## src/rtl/lcd_timing_gen_if.sv

```systemverilog
// lcd_timing_gen_if
// -----------------------------------------------------------------------------
// Bundles the timing generator's enable input, its video timing outputs and,
// when TG_RUNTIME_CFG_EN is defined, the runtime geometry programming port.
// Clock and reset are plain ports on the generator, not part of this bundle.
//
// Members:
//   iena           clock enable into the generator; low freezes everything
//   ohsync/ovsync  sync outputs, polarity set by the generator's parameters
//   ode            data enable (horizontal and vertical active)
//   ox_coord       active x coordinate, 0 outside DE
//   oy_coord       active y coordinate, 0 outside vertical active lines
//   oframe_start   strobe for the first clock of a frame
//   oline_start    strobe for the first clock of a line
//   icfg_*         shadow geometry load port      (TG_RUNTIME_CFG_EN only)
//   ocfg_pending   shadow loaded but not applied   (TG_RUNTIME_CFG_EN only)
//
// Modports: master = the timing generator, slave = a consumer/driver of it.
// Optional feature macro: TG_RUNTIME_CFG_EN
// -----------------------------------------------------------------------------
interface lcd_timing_gen_if #(
  parameter int COORD_W = 12
);
  logic               iena;
  logic               ohsync;
  logic               ovsync;
  logic               ode;
  logic [COORD_W-1:0] ox_coord;
  logic [COORD_W-1:0] oy_coord;
  logic               oframe_start;
  logic               oline_start;

`ifdef TG_RUNTIME_CFG_EN
  logic               icfg_load;
  logic [COORD_W-1:0] icfg_h_pixel;
  logic [COORD_W-1:0] icfg_h_front;
  logic [COORD_W-1:0] icfg_h_pulse;
  logic [COORD_W-1:0] icfg_h_back;
  logic [COORD_W-1:0] icfg_v_pixel;
  logic [COORD_W-1:0] icfg_v_front;
  logic [COORD_W-1:0] icfg_v_pulse;
  logic [COORD_W-1:0] icfg_v_back;
  logic               ocfg_pending;

  modport master (
    input  iena, icfg_load,
    input  icfg_h_pixel, icfg_h_front, icfg_h_pulse, icfg_h_back,
    input  icfg_v_pixel, icfg_v_front, icfg_v_pulse, icfg_v_back,
    output ohsync, ovsync, ode, ox_coord, oy_coord, oframe_start, oline_start,
    output ocfg_pending
  );

  modport slave (
    output iena, icfg_load,
    output icfg_h_pixel, icfg_h_front, icfg_h_pulse, icfg_h_back,
    output icfg_v_pixel, icfg_v_front, icfg_v_pulse, icfg_v_back,
    input  ohsync, ovsync, ode, ox_coord, oy_coord, oframe_start, oline_start,
    input  ocfg_pending
  );
`else
  modport master (
    input  iena,
    output ohsync, ovsync, ode, ox_coord, oy_coord, oframe_start, oline_start
  );

  modport slave (
    output iena,
    input  ohsync, ovsync, ode, ox_coord, oy_coord, oframe_start, oline_start
  );
`endif
endinterface

```

## src/rtl/lcd_timing_gen.sv

```systemverilog
// lcd_timing_gen
// -----------------------------------------------------------------------------
// Display timing generator for the LVDS pattern path. Two counters walk the
// frame (h_cnt across a line, v_cnt across lines) in the order sync, back
// porch, active, front porch. Every output is registered from the counter
// state present at the enabled edge, so outputs lag the counters by one
// enabled clock.
//
// Ports:
//   iclk   pixel clock, everything on the rising edge
//   irst   synchronous active-high reset
//   tg     lcd_timing_gen_if.master: iena in, hsync/vsync/de/coords/strobes
//          out, plus the runtime geometry port when the feature is enabled
//
// Optional feature macro: TG_RUNTIME_CFG_EN
//   Defined   - geometry can be reprogrammed through a shadow register that is
//               copied into the active geometry on the last clock of a frame.
//   Undefined - geometry is fixed to the parameters.
// -----------------------------------------------------------------------------
module lcd_timing_gen #(
  parameter int   H_PIXEL = 1920,
  parameter int   H_FRONT = 88,
  parameter int   H_PULSE = 44,
  parameter int   H_BACK  = 148,
  parameter int   V_PIXEL = 1080,
  parameter int   V_FRONT = 4,
  parameter int   V_PULSE = 5,
  parameter int   V_BACK  = 36,
  parameter logic HS_POL  = 1'b0,
  parameter logic VS_POL  = 1'b0,
  parameter int   COORD_W = 12
) (
  input logic              iclk,
  input logic              irst,
  lcd_timing_gen_if.master tg
);

  typedef struct packed {
    logic [COORD_W-1:0] h_pulse;
    logic [COORD_W-1:0] h_back;
    logic [COORD_W-1:0] h_pixel;
    logic [COORD_W-1:0] h_front;
    logic [COORD_W-1:0] v_pulse;
    logic [COORD_W-1:0] v_back;
    logic [COORD_W-1:0] v_pixel;
    logic [COORD_W-1:0] v_front;
  } geom_t;

  localparam geom_t PARAM_GEO = geom_t'({
    COORD_W'(H_PULSE), COORD_W'(H_BACK), COORD_W'(H_PIXEL), COORD_W'(H_FRONT),
    COORD_W'(V_PULSE), COORD_W'(V_BACK), COORD_W'(V_PIXEL), COORD_W'(V_FRONT)
  });

  geom_t              geo;
  logic [COORD_W-1:0] h_cnt;
  logic [COORD_W-1:0] v_cnt;
  logic [COORD_W-1:0] h_act_start;
  logic [COORD_W-1:0] h_act_end;
  logic [COORD_W-1:0] h_total;
  logic [COORD_W-1:0] v_act_start;
  logic [COORD_W-1:0] v_act_end;
  logic [COORD_W-1:0] v_total;
  logic               h_last;
  logic               v_last;
  logic               in_h_act;
  logic               in_v_act;

  // Region boundaries follow the sync, back porch, active, front porch order,
  // so each boundary is the running sum of the fields before it.
  assign h_act_start = geo.h_pulse + geo.h_back;
  assign h_act_end   = h_act_start + geo.h_pixel;
  assign h_total     = h_act_end + geo.h_front;
  assign v_act_start = geo.v_pulse + geo.v_back;
  assign v_act_end   = v_act_start + geo.v_pixel;
  assign v_total     = v_act_end + geo.v_front;

  // ">=" rather than "==" so a counter can never run past the end of a line
  // or frame and wander through the full counter range.
  assign h_last   = (h_cnt >= h_total - COORD_W'(1));
  assign v_last   = (v_cnt >= v_total - COORD_W'(1));
  assign in_h_act = (h_cnt >= h_act_start) && (h_cnt < h_act_end);
  assign in_v_act = (v_cnt >= v_act_start) && (v_cnt < v_act_end);

`ifdef TG_RUNTIME_CFG_EN
  geom_t shadow_geo;
  geom_t load_geo;
  logic  pending;
  logic  frame_last;

  // A zero-length region would break the counter wrap, so zero fields are
  // promoted to one before they reach the shadow.
  function automatic logic [COORD_W-1:0] non_zero(input logic [COORD_W-1:0] val);
    return (val == '0) ? COORD_W'(1) : val;
  endfunction

  assign load_geo = geom_t'({
    non_zero(tg.icfg_h_pulse), non_zero(tg.icfg_h_back),
    non_zero(tg.icfg_h_pixel), non_zero(tg.icfg_h_front),
    non_zero(tg.icfg_v_pulse), non_zero(tg.icfg_v_back),
    non_zero(tg.icfg_v_pixel), non_zero(tg.icfg_v_front)
  });

  assign frame_last      = h_last && v_last;
  assign tg.ocfg_pending = pending;

  // Shadow capture happens on any edge, independent of iena. The shadow is
  // copied into the active geometry only on the enabled edge that closes a
  // frame, so the counters restart at (0,0) with a consistent geometry. The
  // load check comes second so a load on that same edge lands in the shadow
  // and stays pending for the following frame boundary.
  always_ff @(posedge iclk) begin
    if (irst) begin
      geo        <= PARAM_GEO;
      shadow_geo <= PARAM_GEO;
      pending    <= 1'b0;
    end else begin
      if (tg.iena && frame_last) begin
        geo     <= shadow_geo;
        pending <= 1'b0;
      end
      if (tg.icfg_load) begin
        shadow_geo <= load_geo;
        pending    <= 1'b1;
      end
    end
  end
`else
  assign geo = PARAM_GEO;
`endif

  // Main timing process. Outputs are decoded from the counter values present
  // at this edge, then the counters advance, which gives the one-clock output
  // latency. With iena low nothing moves, including the strobes, so a strobe
  // that was high stays high until the next enabled edge.
  always_ff @(posedge iclk) begin
    if (irst) begin
      h_cnt           <= '0;
      v_cnt           <= '0;
      tg.ohsync       <= ~HS_POL;
      tg.ovsync       <= ~VS_POL;
      tg.ode          <= 1'b0;
      tg.ox_coord     <= '0;
      tg.oy_coord     <= '0;
      tg.oframe_start <= 1'b0;
      tg.oline_start  <= 1'b0;
    end else if (tg.iena) begin
      tg.ohsync       <= (h_cnt < geo.h_pulse) ? HS_POL : ~HS_POL;
      tg.ovsync       <= (v_cnt < geo.v_pulse) ? VS_POL : ~VS_POL;
      tg.ode          <= in_h_act && in_v_act;
      tg.ox_coord     <= (in_h_act && in_v_act) ? (h_cnt - h_act_start) : '0;
      tg.oy_coord     <= in_v_act ? (v_cnt - v_act_start) : '0;
      tg.oframe_start <= (h_cnt == '0) && (v_cnt == '0);
      tg.oline_start  <= (h_cnt == '0);

      if (h_last) begin
        h_cnt <= '0;
        v_cnt <= v_last ? '0 : v_cnt + COORD_W'(1);
      end else begin
        h_cnt <= h_cnt + COORD_W'(1);
      end
    end
  end

endmodule

```

## src/flat_wrapper.sv

```systemverilog
// flat-port wrapper written by rule: the top's interface ports become plain ports
module lcd_timing_gen_flat 
#(
  parameter int   H_PIXEL = 1920,
  parameter int   H_FRONT = 88,
  parameter int   H_PULSE = 44,
  parameter int   H_BACK  = 148,
  parameter int   V_PIXEL = 1080,
  parameter int   V_FRONT = 4,
  parameter int   V_PULSE = 5,
  parameter int   V_BACK  = 36,
  parameter logic HS_POL  = 1'b0,
  parameter logic VS_POL  = 1'b0,
  parameter int   COORD_W = 12
)
  (iclk, irst, tg_iena, tg_ohsync, tg_ovsync, tg_ode, tg_ox_coord, tg_oy_coord, tg_oframe_start, tg_oline_start);
  lcd_timing_gen_if #(.COORD_W(COORD_W)) tg_i ();
  input logic iclk;
  input logic irst;
  input wire logic [$bits(tg_i.iena)-1:0] tg_iena;
  output wire logic [$bits(tg_i.ohsync)-1:0] tg_ohsync;
  output wire logic [$bits(tg_i.ovsync)-1:0] tg_ovsync;
  output wire logic [$bits(tg_i.ode)-1:0] tg_ode;
  output wire logic [$bits(tg_i.ox_coord)-1:0] tg_ox_coord;
  output wire logic [$bits(tg_i.oy_coord)-1:0] tg_oy_coord;
  output wire logic [$bits(tg_i.oframe_start)-1:0] tg_oframe_start;
  output wire logic [$bits(tg_i.oline_start)-1:0] tg_oline_start;
  assign tg_i.iena = tg_iena;
  assign tg_ohsync = tg_i.ohsync;
  assign tg_ovsync = tg_i.ovsync;
  assign tg_ode = tg_i.ode;
  assign tg_ox_coord = tg_i.ox_coord;
  assign tg_oy_coord = tg_i.oy_coord;
  assign tg_oframe_start = tg_i.oframe_start;
  assign tg_oline_start = tg_i.oline_start;
  lcd_timing_gen #(.H_PIXEL(H_PIXEL), .H_FRONT(H_FRONT), .H_PULSE(H_PULSE), .H_BACK(H_BACK), .V_PIXEL(V_PIXEL), .V_FRONT(V_FRONT), .V_PULSE(V_PULSE), .V_BACK(V_BACK), .HS_POL(HS_POL), .VS_POL(VS_POL), .COORD_W(COORD_W)) u_core (.iclk(iclk), .irst(irst), .tg(tg_i));
endmodule
```

## config.mk

```make
export PLATFORM = asap7
export DESIGN_NAME = lcd_timing_gen_flat
export DESIGN_NICKNAME = d
export VERILOG_FILES = /design/src/rtl/lcd_timing_gen_if.sv /design/src/rtl/lcd_timing_gen.sv /design/src/flat_wrapper.sv
export SDC_FILE = /design/constraint.sdc
export NUM_CORES = 1
export LEC_CHECK = 0
export BUFFER_PORTS_ARGS = -buffer_cell BUFx3_ASAP7_75t_R
export CORE_ASPECT_RATIO = 1.2
export CORE_MARGIN = 2
export CORE_UTILIZATION = 60
export CORNER = BC
export DETAILED_ROUTE_END_ITERATION = 10
export PLACE_DENSITY = 0.83
export SLEW_MARGIN = 10
export SYNTH_ARGS = -nofsm -noshare
export SYNTH_HDL_FRONTEND = slang
export SYNTH_SLANG_ARGS = --single-unit
```

## constraint.sdc

```tcl
# times in ps, capacitances in fF
create_clock -name iclk -period 340 [get_ports iclk]
set_clock_uncertainty 5 [all_clocks]
set_input_delay 17 -clock iclk [delete_from_list [all_inputs] [get_ports iclk]]
set_output_delay 17 -clock iclk [all_outputs]
set_load 10 [all_outputs]
```

Word level (Yosys, flattened, before mapping):

Index checks and enable logic that the tools add are counted.

* add/sub/neg operators: 4
* order comparisons: 8
* multiplexer cells: 6
* reduce and logical (&&, ||, !) cells: 7

Operators with widths (count)
* 2-to-1 mux 12 bit: 4
* adder 12 x 1 -> 12 bit (second input constant): 2
* logical NOT 12 bit: 2
* greater-or-equal comparator 12 x 11 -> 1 bit (second input constant): 1
* greater-or-equal comparator 12 bit (second input constant): 1
* greater-or-equal comparator 12 x 6 -> 1 bit (second input constant): 1
* greater-or-equal comparator 12 x 8 -> 1 bit (second input constant): 1
* < comparator 12 x 11 -> 1 bit (second input constant): 1
* < comparator 12 bit (second input constant): 1
* < comparator 12 x 3 -> 1 bit (second input constant): 1
* < comparator 12 x 6 -> 1 bit (second input constant): 1
* subtractor 12 x 6 -> 12 bit (second input constant): 1
* subtractor 12 x 8 -> 12 bit (second input constant): 1
* logical AND 1 bit: 4
* 2-to-1 mux 1 bit: 2
* AND reduction 2 bit: 1

* register bits: 53
* bits of input ports: 3
* output and inout port bits: 29
* logic and storage cells: 34

Depth between registers and ports, before layout:

Gate-level depths: netlist of the first run.

* depth in word-level cells: 4
* gate-level depth with buffers: 8
* depth with buffers taken out: 5

Worst setup path after synthesis of the first run:

OpenSTA, ideal clock, no wires.

* path type: register -> register
* from: register u_core.h_cnt[8]
* to: register u_core.v_cnt[10]
* setup time: 15.1 ps
* arrival time: 186.4 ps
* required time: 319.9 ps
* setup slack: 133.5 ps
* stages on the path, launching flop included: 8
* path buffers: 2
* clock period less this slack: 206.5 ps
* cells stage by stage: DFFHQNx1 AND3x4 AND5x1 AO21x1 BUFx6f BUFx12f AND3x1 OA21x2

* cells in the longest elaborated chain, start to end: 2

Ends and longest elaborated chain
* from (decl): line lcd_timing_gen.sv:55 `logic [COORD_W-1:0] h_cnt;`
* from (signal assigned): line lcd_timing_gen.sv:159 `h_cnt <= h_cnt + COORD_W'(1);`
* greater-or-equal comparator 12 bit: line lcd_timing_gen.sv:79 `assign h_last = (h_cnt >= h_total - COORD_W'(1));`
* AND reduction 2 bit (no source line)
* to (signal assigned): line lcd_timing_gen.sv:157 `v_cnt <= v_last ? '0 : v_cnt + COORD_W'(1);`
* to (decl): line lcd_timing_gen.sv:56 `logic [COORD_W-1:0] v_cnt;`

Every way passes these cells.
A chain may end at the register's enable or synchronous reset.

Worst setup path after layout of the first run:

* from: register u_core.h_cnt[9]
* to: register u_core.v_cnt[0]

Same word-level chain as after synthesis.

==> results of run 1 <==
[worst max-delay path, cell delays in order, from the launching register on]
cell and delay [ps]:
DFFHQNx1 59, AND3x4 29, AND5x1 34, AO21x1 57, AO21x1 24, AND3x1 18
[sequential cells by signal, indices dropped and copies added (netlist names)]
name	count
u_core.tg.ohsync	1
u_core.tg.oline_start	1
u_core.v_cnt	11
u_core.tg.oframe_start	1
u_core.tg.oy_coord	11
u_core.tg.ox_coord	11
u_core.h_cnt	12
u_core.tg.ovsync	1
u_core.tg.ode	1
[cells by family (layout without fill, tap and decap cells)]
family	Yosys count	in the layout	share of synthesized area
flops	50	50	0.380
compound gates	69	69	0.208
simple gates	99	99	0.250
buf+inv	68	82	0.110
other cells	1	2	0.00114
xor+xnor	12	12	0.0502
[area by class of cell]
class,instances,share of cell area
multi-input combinational,180,0.473
sequential,50,0.354
timing repair buffer,33,0.0690
inverter,42,0.0446
tap,62,0.0439
clock buffer,6,0.0117
tie,2,0.00212
clock inverter,1,0.00177
[cells in the final DEF (no fill, tap or decap), types with 9 or more instances in the layout]
master and instances:
AND2x2 15, AND3x1 27, AO21x1 20, AO32x1 11, BUFx3 30, DFFHQNx1 50
INVx1 42, NAND2x1 16, OA21x2 9, OAI22x1 11, XNOR2x2 9
[stage by stage]
stage,setup WS (ps),hold slack (ps),power [uW],cells,util
3_3_place_gp,104,21.5,263,366,0.668
5_1_grt,96.1,3.77,361,376,0.681
2_1_floorplan,134,8.68,260,300,-
6_report,99.6,4.77,352,376,0.681
3_5_place_dp,102,22.5,263,366,0.668
4_1_cts,102,3.95,353,376,0.681
[power by group through the flow]
stage / logic, uW / registers, uW / clock network (uW)
floorplan: 27.0 / 233 / 0
global placement: 28.1 / 235 / 0
finish: 28.6 / 226 / 97.2
detailed placement: 28.2 / 235 / 0
global route: 29.9 / 226 / 105
CTS: 28.7 / 226 / 98.5
[final timing paths]
kind / startpoint / to / slack, ps / depth (start not counted)
hold reg to reg: u_core.tg.ox_coord[7]$_SDFFE_PP0P_ / u_core.tg.ox_coord[7]$_SDFFE_PP0P_ / 32 / 1
hold / removal: tg_iena / u_core.v_cnt[1]$_SDFFE_PP0P_ / 5 / 2
setup reg to reg: u_core.h_cnt[9]$_SDFFE_PP0P_ / u_core.v_cnt[0]$_SDFFE_PP0P_ / 100 / 5
setup / recovery: u_core.h_cnt[9]$_SDFFE_PP0P_ / u_core.v_cnt[0]$_SDFFE_PP0P_ / 100 / 5
[per-layer routing]
metal  vias to the layer above  global-route usage
M1                        1042                   -
M3                         111               0.125
M4                          29              0.0186
M2                        1348               0.111
M6                           0                   0
M7                           -                   0
M5                           0              0.0133
[what timing repair did]
item,in CTS,in global routing
hold buffers,3,0
endpoints found under the hold margin,1,0
gates resized for setup,0,0
setup buffers,0,0
==> reports/qor.csv, run 1 <==
metric,value,unit
slew_violations,0,
drtAntennaViolNets,0,
ys.flop_type,DFFHQNx1,
syn_avg_cell_area,0.128,um2
max_freq,4160,MHz
worst_pin_slew,114,ps
mappedNetlistArea,38.3,um2
drive_gt1_frac,0.315,
wl,641,um
firstDrtPassIters,2,
yosys_warnings,1,
status,finished clean,
routedWlPerCell,1.70,um
hpwl,496,um
crit_required,368,ps
multi_input_area,19.5,um2
regArea,14.6,um2
cts_sinks,50,
wl_m4,45,um
p_comb_frac,0.081,
n_fill_cell,323,
io_buffer_count,29,
yosysMostFrequentCell,DFFHQNx1,
grt_pass1_wl,1.07,mm
path_clk_slew,31,ps
die_w,11.3,um
wl_m3,347,um
clock-root-buffer,BUFx2,
path_max_fanout,19,
vias,2530,
die_h,12.8,um
area_delta_synth_final,7.53,%
wl_m2,232,um
async_reset_ff_frac,0,
setup_viol,0,
drtIter0Drc,94,
timing.final.crit_share,0.707,
cts_made_buffers,5,
postLayoutCellArea,41.2,um2
viasPerCell,6.73,
power.switching,89.5,uW
fin_tns_setup,0,ps
yosysSeqAreaShare,0.380,
start_util,0.633,
top_layer,M5,
relSlewSlack,0.643,
core,60.6,um2
cp-start-kind,flip-flop,
finalNetCount,317,
swShare,0.255,
dieArea,144,um2
synth.area.top_cells,"DFFHQNx1, AND3x1, INVx1",
p_clk_frac,0.276,
grt_pass1_vias,2336,
gp_routability_congestion,0.572,
hold_path.class,in2reg,
peakVddDrop,2.23,mV
period_minus_slack,240,ps
diodes,0,
synth.top_cell.area_share,0.380,
clock_latency,42,ps
ys_ff_latch,50,
placedInstanceArea,40.4,um2
htreeDepth,2,
timing.final.hold_violations,0,
cts_tree,built,
rsz0062_at_grt,no,
p_seq_frac,0.642,
drc,0,
synthCells,299,
cts.path.max_buffers,2,
synth_top_area_cell,DFFHQNx1,
powerDensity,8530,mW/mm2
crit_type,reg2reg,
synth.distinct_cells,36,
intPower,262,uW
maxCapViolCount,0,
row_count,31,
end_kind,flip-flop,
leakagePower,0.0269,uW
arrival,268,ps
grt_max_degree,23,
ios,32,
synthTopCellsByCount,"DFFHQNx1, INVx1, AND3x1, AO21x1, BUFx2",
overflow,0,
gr-usage-all-layers,0.0558,
(Power assumes the default switching activity.)
==> inputs of run 2 (changes only) <==
Settings changed: CORE_UTILIZATION 60 to 53, PLACE_DENSITY 0.83 to 0.78.
Clock period 340 ps to 210 ps, I/O delays scaled along.
==> run 2 against run 1 <==
  * Final cell count rose by 7.7%
  * Register-to-register slack worse by 95 ps
  * Fmax grew 17%
  * Largest cell class unchanged
  * Highest routed layer unchanged
==> reports/qor.csv, run 2 (synthesis results as in run 1) <==
metric,value,unit
drc,0,
gr-usage-all-layers,0.0516,
slowest_delay,52,ps
largest_register_ffs,12,
crit_end,u_core.tg.ox_coord[1]$_SDFFE_PP0P_,
io_buffer_count,29,
grt_pass1_vias,2551,
peakVddDrop,6.55,mV
r2r_setup_slack,4,ps
htreeDepth,2,
die_h,13.3,um
slew_violations,0,
start_util,0.561,
placedInstanceArea,42.8,um2
relSlewSlack,0.788,
worstPathCellList,"AND3x1, AO21x1, AND3x1, NAND3x1, BUFx6f, OAI22x1",
cp_slowest_cell,DFFHQNx1,
cp_common_cell,AND3x1,
powerDensity,15300,mW/mm2
timing.final.crit_share,0.979,
path_buf_inv,1,
firstDrtPassIters,4,
gp_routability_congestion,0.561,
final_cell_mix,"BUFx3, DFFHQNx1, INVx1",
clock_latency,43,ps
rr_worst_depth,6,
worst_pin_slew,68.0,ps
dp.cells,394,
cts_made_buffers,5,
drive_gt1_frac,0.366,
critPathLaunch,u_core.v_cnt[7]$_SDFFE_PP0P_,
drtIter0Drc,97,
dieArea,157,um2
row_count,33,
ios,32,
postLayoutCellArea,44.1,um2
cts_resized,0,
max_freq,4860,MHz
diodes,0,
period_minus_slack,206,ps
crit_type,reg2reg,
routedWlPerCell,1.65,um
setup_viol,0,
leakagePower,0.0312,uW
critPathTopFamily,simple AND/OR/NAND/NOR gates,
fin_tns_setup,0,ps
path_clk_slew,34,ps
clock-root-buffer,BUFx2,
hold_path.class,in2reg,
viasPerCell,6.55,
rsz0062_at_grt,no,
arrival,231,ps
drtAntennaViolNets,0,
finalNetCount,341,
cp-start-kind,flip-flop,
grt_pass1_wl,1.10,mm
wl,667,um
cts_sinks,50,
finalNonFillerCells,405,
crit_required,236,ps
holdWs,3.52,ps
grt_max_degree,22,
rr_endpoint,u_core.tg.ox_coord[1]$_SDFFE_PP0P_,
cts_tree,built,
end_kind,flip-flop,
cp.depth,6,
maxCapViolCount,0,
status,finished clean,
core,68.3,um2
hpwl,526,um
path_max_fanout,11,
timing.final.hold_violations,0,
cts.path.max_buffers,2,
largest-register,u_core.h_cnt,
postCtsSetupRepairBufs,0,
overflow,0,
die_w,11.8,um
final_common_cell,BUFx3,
rr_startpoint,u_core.v_cnt[7]$_SDFFE_PP0P_,
area_delta_synth_final,15.2,%
vias,2652,
==> run 2: cell count changes in the layout (fill, tap and decap cells not counted), sizes merged <==
cell  change
BUF      +26
INV       -1
==> run 2: layout make-up <==
type	instances	area [um2]
tie cells	2	0.0875
multi-input cells	180	19.5
well taps	66	1.92
flip-flops and latches	50	14.6
repair buffers	57	5.06
fillers	367	24.2
inverters	42	1.84
clock buffers	8	1.15
==> run 2: repair_timing <==
item / CTS / global route
hold endpoints to repair: 16 / 0
hold buffers: 3 / 0
endpoints found under the setup margin: 0 / 0
==> run 2: power breakdown <==
| group | switching [uW] | internal (uW) | leakage [uW] | total (uW) |
|---|---|---|---|---|
| logic | 33.0 | 18.9 | 0.0220 | 51.9 |
| registers | 2.18 | 361 | 0.00819 | 364 |
| clock network | 119 | 140 | 0.000989 | 259 |
==> run 2: per-stage QoR <==
stage,setup WS (ps),total power (uW),utilization
3_5_place_dp,12.6,429,0.626
2_1_floorplan,3.53,421,-
3_3_place_gp,14.9,428,0.626
5_1_grt,0.798,688,0.646
4_1_cts,7.19,678,0.646
6_report,4.36,674,0.646
==> run 2: per-layer routing <==
layer / wire (um) / part of all wire / GRT usage
M2: 232 / 0.35 / 0.0977
M3: 373 / 0.56 / 0.121
M4: 44 / 0.066 / 0.0136
M5: 16 / 0.024 / 0.0137
M6: 0 / 0 / 0
M7: 0 / 0 / 0
==> run 2: worst min-delay path by stage <==
stage / slack [ps] / cells after the start / endpoint / start
after detailed placement: 16 / 2 / u_core.h_cnt[11]$_SDFFE_PP0P_ / irst
after global placement: 16 / 2 / u_core.h_cnt[11]$_SDFFE_PP0P_ / irst
after floorplan: 2 / 1 / u_core.h_cnt[11]$_SDFFE_PP0P_ / irst
after CTS: 3 / 5 / u_core.h_cnt[11]$_SDFFE_PP0P_ / irst
final: 4 / 5 / u_core.h_cnt[11]$_SDFFE_PP0P_ / irst
after global routing: 3 / 5 / u_core.h_cnt[11]$_SDFFE_PP0P_ / irst
==> run 2: worst reg2reg max path, stage by stage (launching register included) <==
cell      delay (ps)
DFFHQNx1          52
AND3x1            33
AO21x1            17
AND3x1            39
NAND3x1           14
BUFx6f            21
OAI22x1           14
==> inputs of run 3 (changes only) <==
Settings changed: CORE_ASPECT_RATIO 1.2 to 0.9, CORE_UTILIZATION 53 to 59, PLACE_DENSITY 0.78 to 0.82.
Clock period 210 ps to 220 ps, I/O delays scaled along.
==> run 3 against run 2 <==
  * Worst hold slack better by 0.81 ps
  * Non-clock buffer count shrank 3
  * Global-route usage rose by 0.48 points
  * Die area fell by 7.1%
  * Via count decreased by 1.1%
  * Sequential cell count is the same
  * Sequential share of layout area increased by 0.98 points
  * Worst setup slack improved by 4.4 ps
  * Clock power decreased by 42%
  * Critical path type unchanged
  * Critical endpoint is now u_core.tg.ox_coord[10]$_SDFFE_PP0P_
  * Largest cell class unchanged
  * Largest power group unchanged
  * Highest routed layer unchanged
==> reports/qor.csv, run 3 (synthesis results as in run 1) <==
metric,value,unit
crit_type,reg2reg,
cts_made_buffers,5,
grt_max_degree,22,
clock-root-buffer,BUFx2,
path_max_fanout,11,
period_minus_slack,211,ps
diodes,0,
worstPathCellList,"AND3x1, AO21x1, AND3x1, NAND3x1, BUFx3, OAI22x1",
peakVddDrop,3.54,mV
postCtsSetupRepairBufs,0,
crit_required,244,ps
die_h,11.6,um
gp_routability_congestion,0.539,
drive_gt1_frac,0.358,
leakagePower,0.0299,uW
cts_resized,0,
start_util,0.624,
gr-usage-all-layers,0.0564,
cp_slowest_cell,DFFHQNx1,
setup_viol,0,
routedWlPerCell,1.69,um
htreeDepth,2,
cp_common_cell,AND3x1,
overflow,0,
fin_tns_setup,0,ps
critPathTopFamily,simple AND/OR/NAND/NOR gates,
viasPerCell,6.74,
cts_sinks,50,
firstDrtPassIters,3,
drtIter0Drc,58,
clock_latency,42,ps
worst_slack,8.74,ps
slew_violations,0,
core,61.4,um2
cp-start-kind,flip-flop,
finalNetCount,338,
io_buffer_count,29,
row_count,27,
final_cell_mix,"BUFx3, DFFHQNx1, INVx1",
n_fill_cell,295,
grt_pass1_wl,1.09,mm
timing.final.hold_violations,0,
drtAntennaViolNets,0,
wl,658,um
largest-register,u_core.h_cnt,
path_clk_slew,31,ps
postCtsHoldBufs,3,
pre_cts_ws,17.8,ps
hold_path.class,in2reg,
largest_register_ffs,12,
rsz0062_at_grt,no,
max_freq,4730,MHz
path_buf_inv,1,
vias,2623,
slowest_delay,59,ps
ios,32,
drc,0,
dieArea,146,um2
die_w,12.5,um
end_kind,flip-flop,
powerDensity,12700,mW/mm2
cts.path.max_buffers,2,
area_delta_synth_final,11.9,%
timing.final.crit_share,0.960,
cts_tree,built,
hpwl,518,um
status,finished clean,
worst_pin_slew,65.0,ps
maxCapViolCount,0,
arrival,235,ps
grt_pass1_vias,2360,
relSlewSlack,0.797,
run 3: changes by cell type in the layout (fill, tap and decap cells not counted):
cell / delta
BUFx12: -1
BUFx24: -1
INVx3: +1
BUFx3: -2
BUFx6f: -1
run 3: routing by layer:
metal,GRT usage,share of wire,routed length (um)
M4,0.0190,0.11,71
M2,0.144,0.42,279
M7,0,0,0
M6,0,0,0
M5,0.0109,0.015,10
M3,0.101,0.45,297
run 3: per-stage QoR:
| step | area [um2] | instances | utilization | hold WS, ps | power, uW |
|---|---|---|---|---|---|
| after CTS | 42.9 | 389 | 0.698 | 3.53 | 547 |
| after global routing | 42.9 | 389 | 0.698 | 4.52 | 559 |
| after floorplan | 38.4 | 300 | - | 2.68 | 402 |
| after global placement | 42.1 | 379 | 0.686 | 15.3 | 409 |
| final | 42.9 | 389 | 0.698 | 4.34 | 546 |
| after detailed placement | 42.1 | 379 | 0.686 | 15.9 | 409 |
run 3: power by group:
group	internal [uW]	switching, uW
clock	44.6	105
sequential	345	2.31
combinational	18.0	30.9
total	407	138
run 3: cell type report:
cell class | instances | area [um2] | area share
clock buffers | 6 | 0.481 | 0.0112
clock inverters | 1 | 0.0729 | 0.00170
inverters | 42 | 1.84 | 0.0428
multi-input cells | 180 | 19.5 | 0.455
flip-flops and latches | 50 | 14.6 | 0.340
well taps | 54 | 1.57 | 0.0367
tie cells | 2 | 0.0875 | 0.00204
repair buffers | 54 | 4.74 | 0.111
run 3: worst paths after layout:
check	slack (ps)	to	depth (start not counted)	start
setup reg to reg	9	u_core.tg.ox_coord[10]$_SDFFE_PP0P_	6	u_core.v_cnt[7]$_SDFFE_PP0P_
hold reg to reg	31	u_core.tg.ox_coord[7]$_SDFFE_PP0P_	1	u_core.tg.ox_coord[7]$_SDFFE_PP0P_
hold / removal	4	u_core.h_cnt[11]$_SDFFE_PP0P_	5	irst
setup / recovery	9	u_core.tg.ox_coord[10]$_SDFFE_PP0P_	6	u_core.v_cnt[7]$_SDFFE_PP0P_
run 3: worst reg2reg max path, stage by stage, from the launching register on:
cell,delay [ps]
DFFHQNx1,59
AND3x1,28
AO21x1,14
AND3x1,37
NAND3x1,11
BUFx3,25
OAI22x1,22
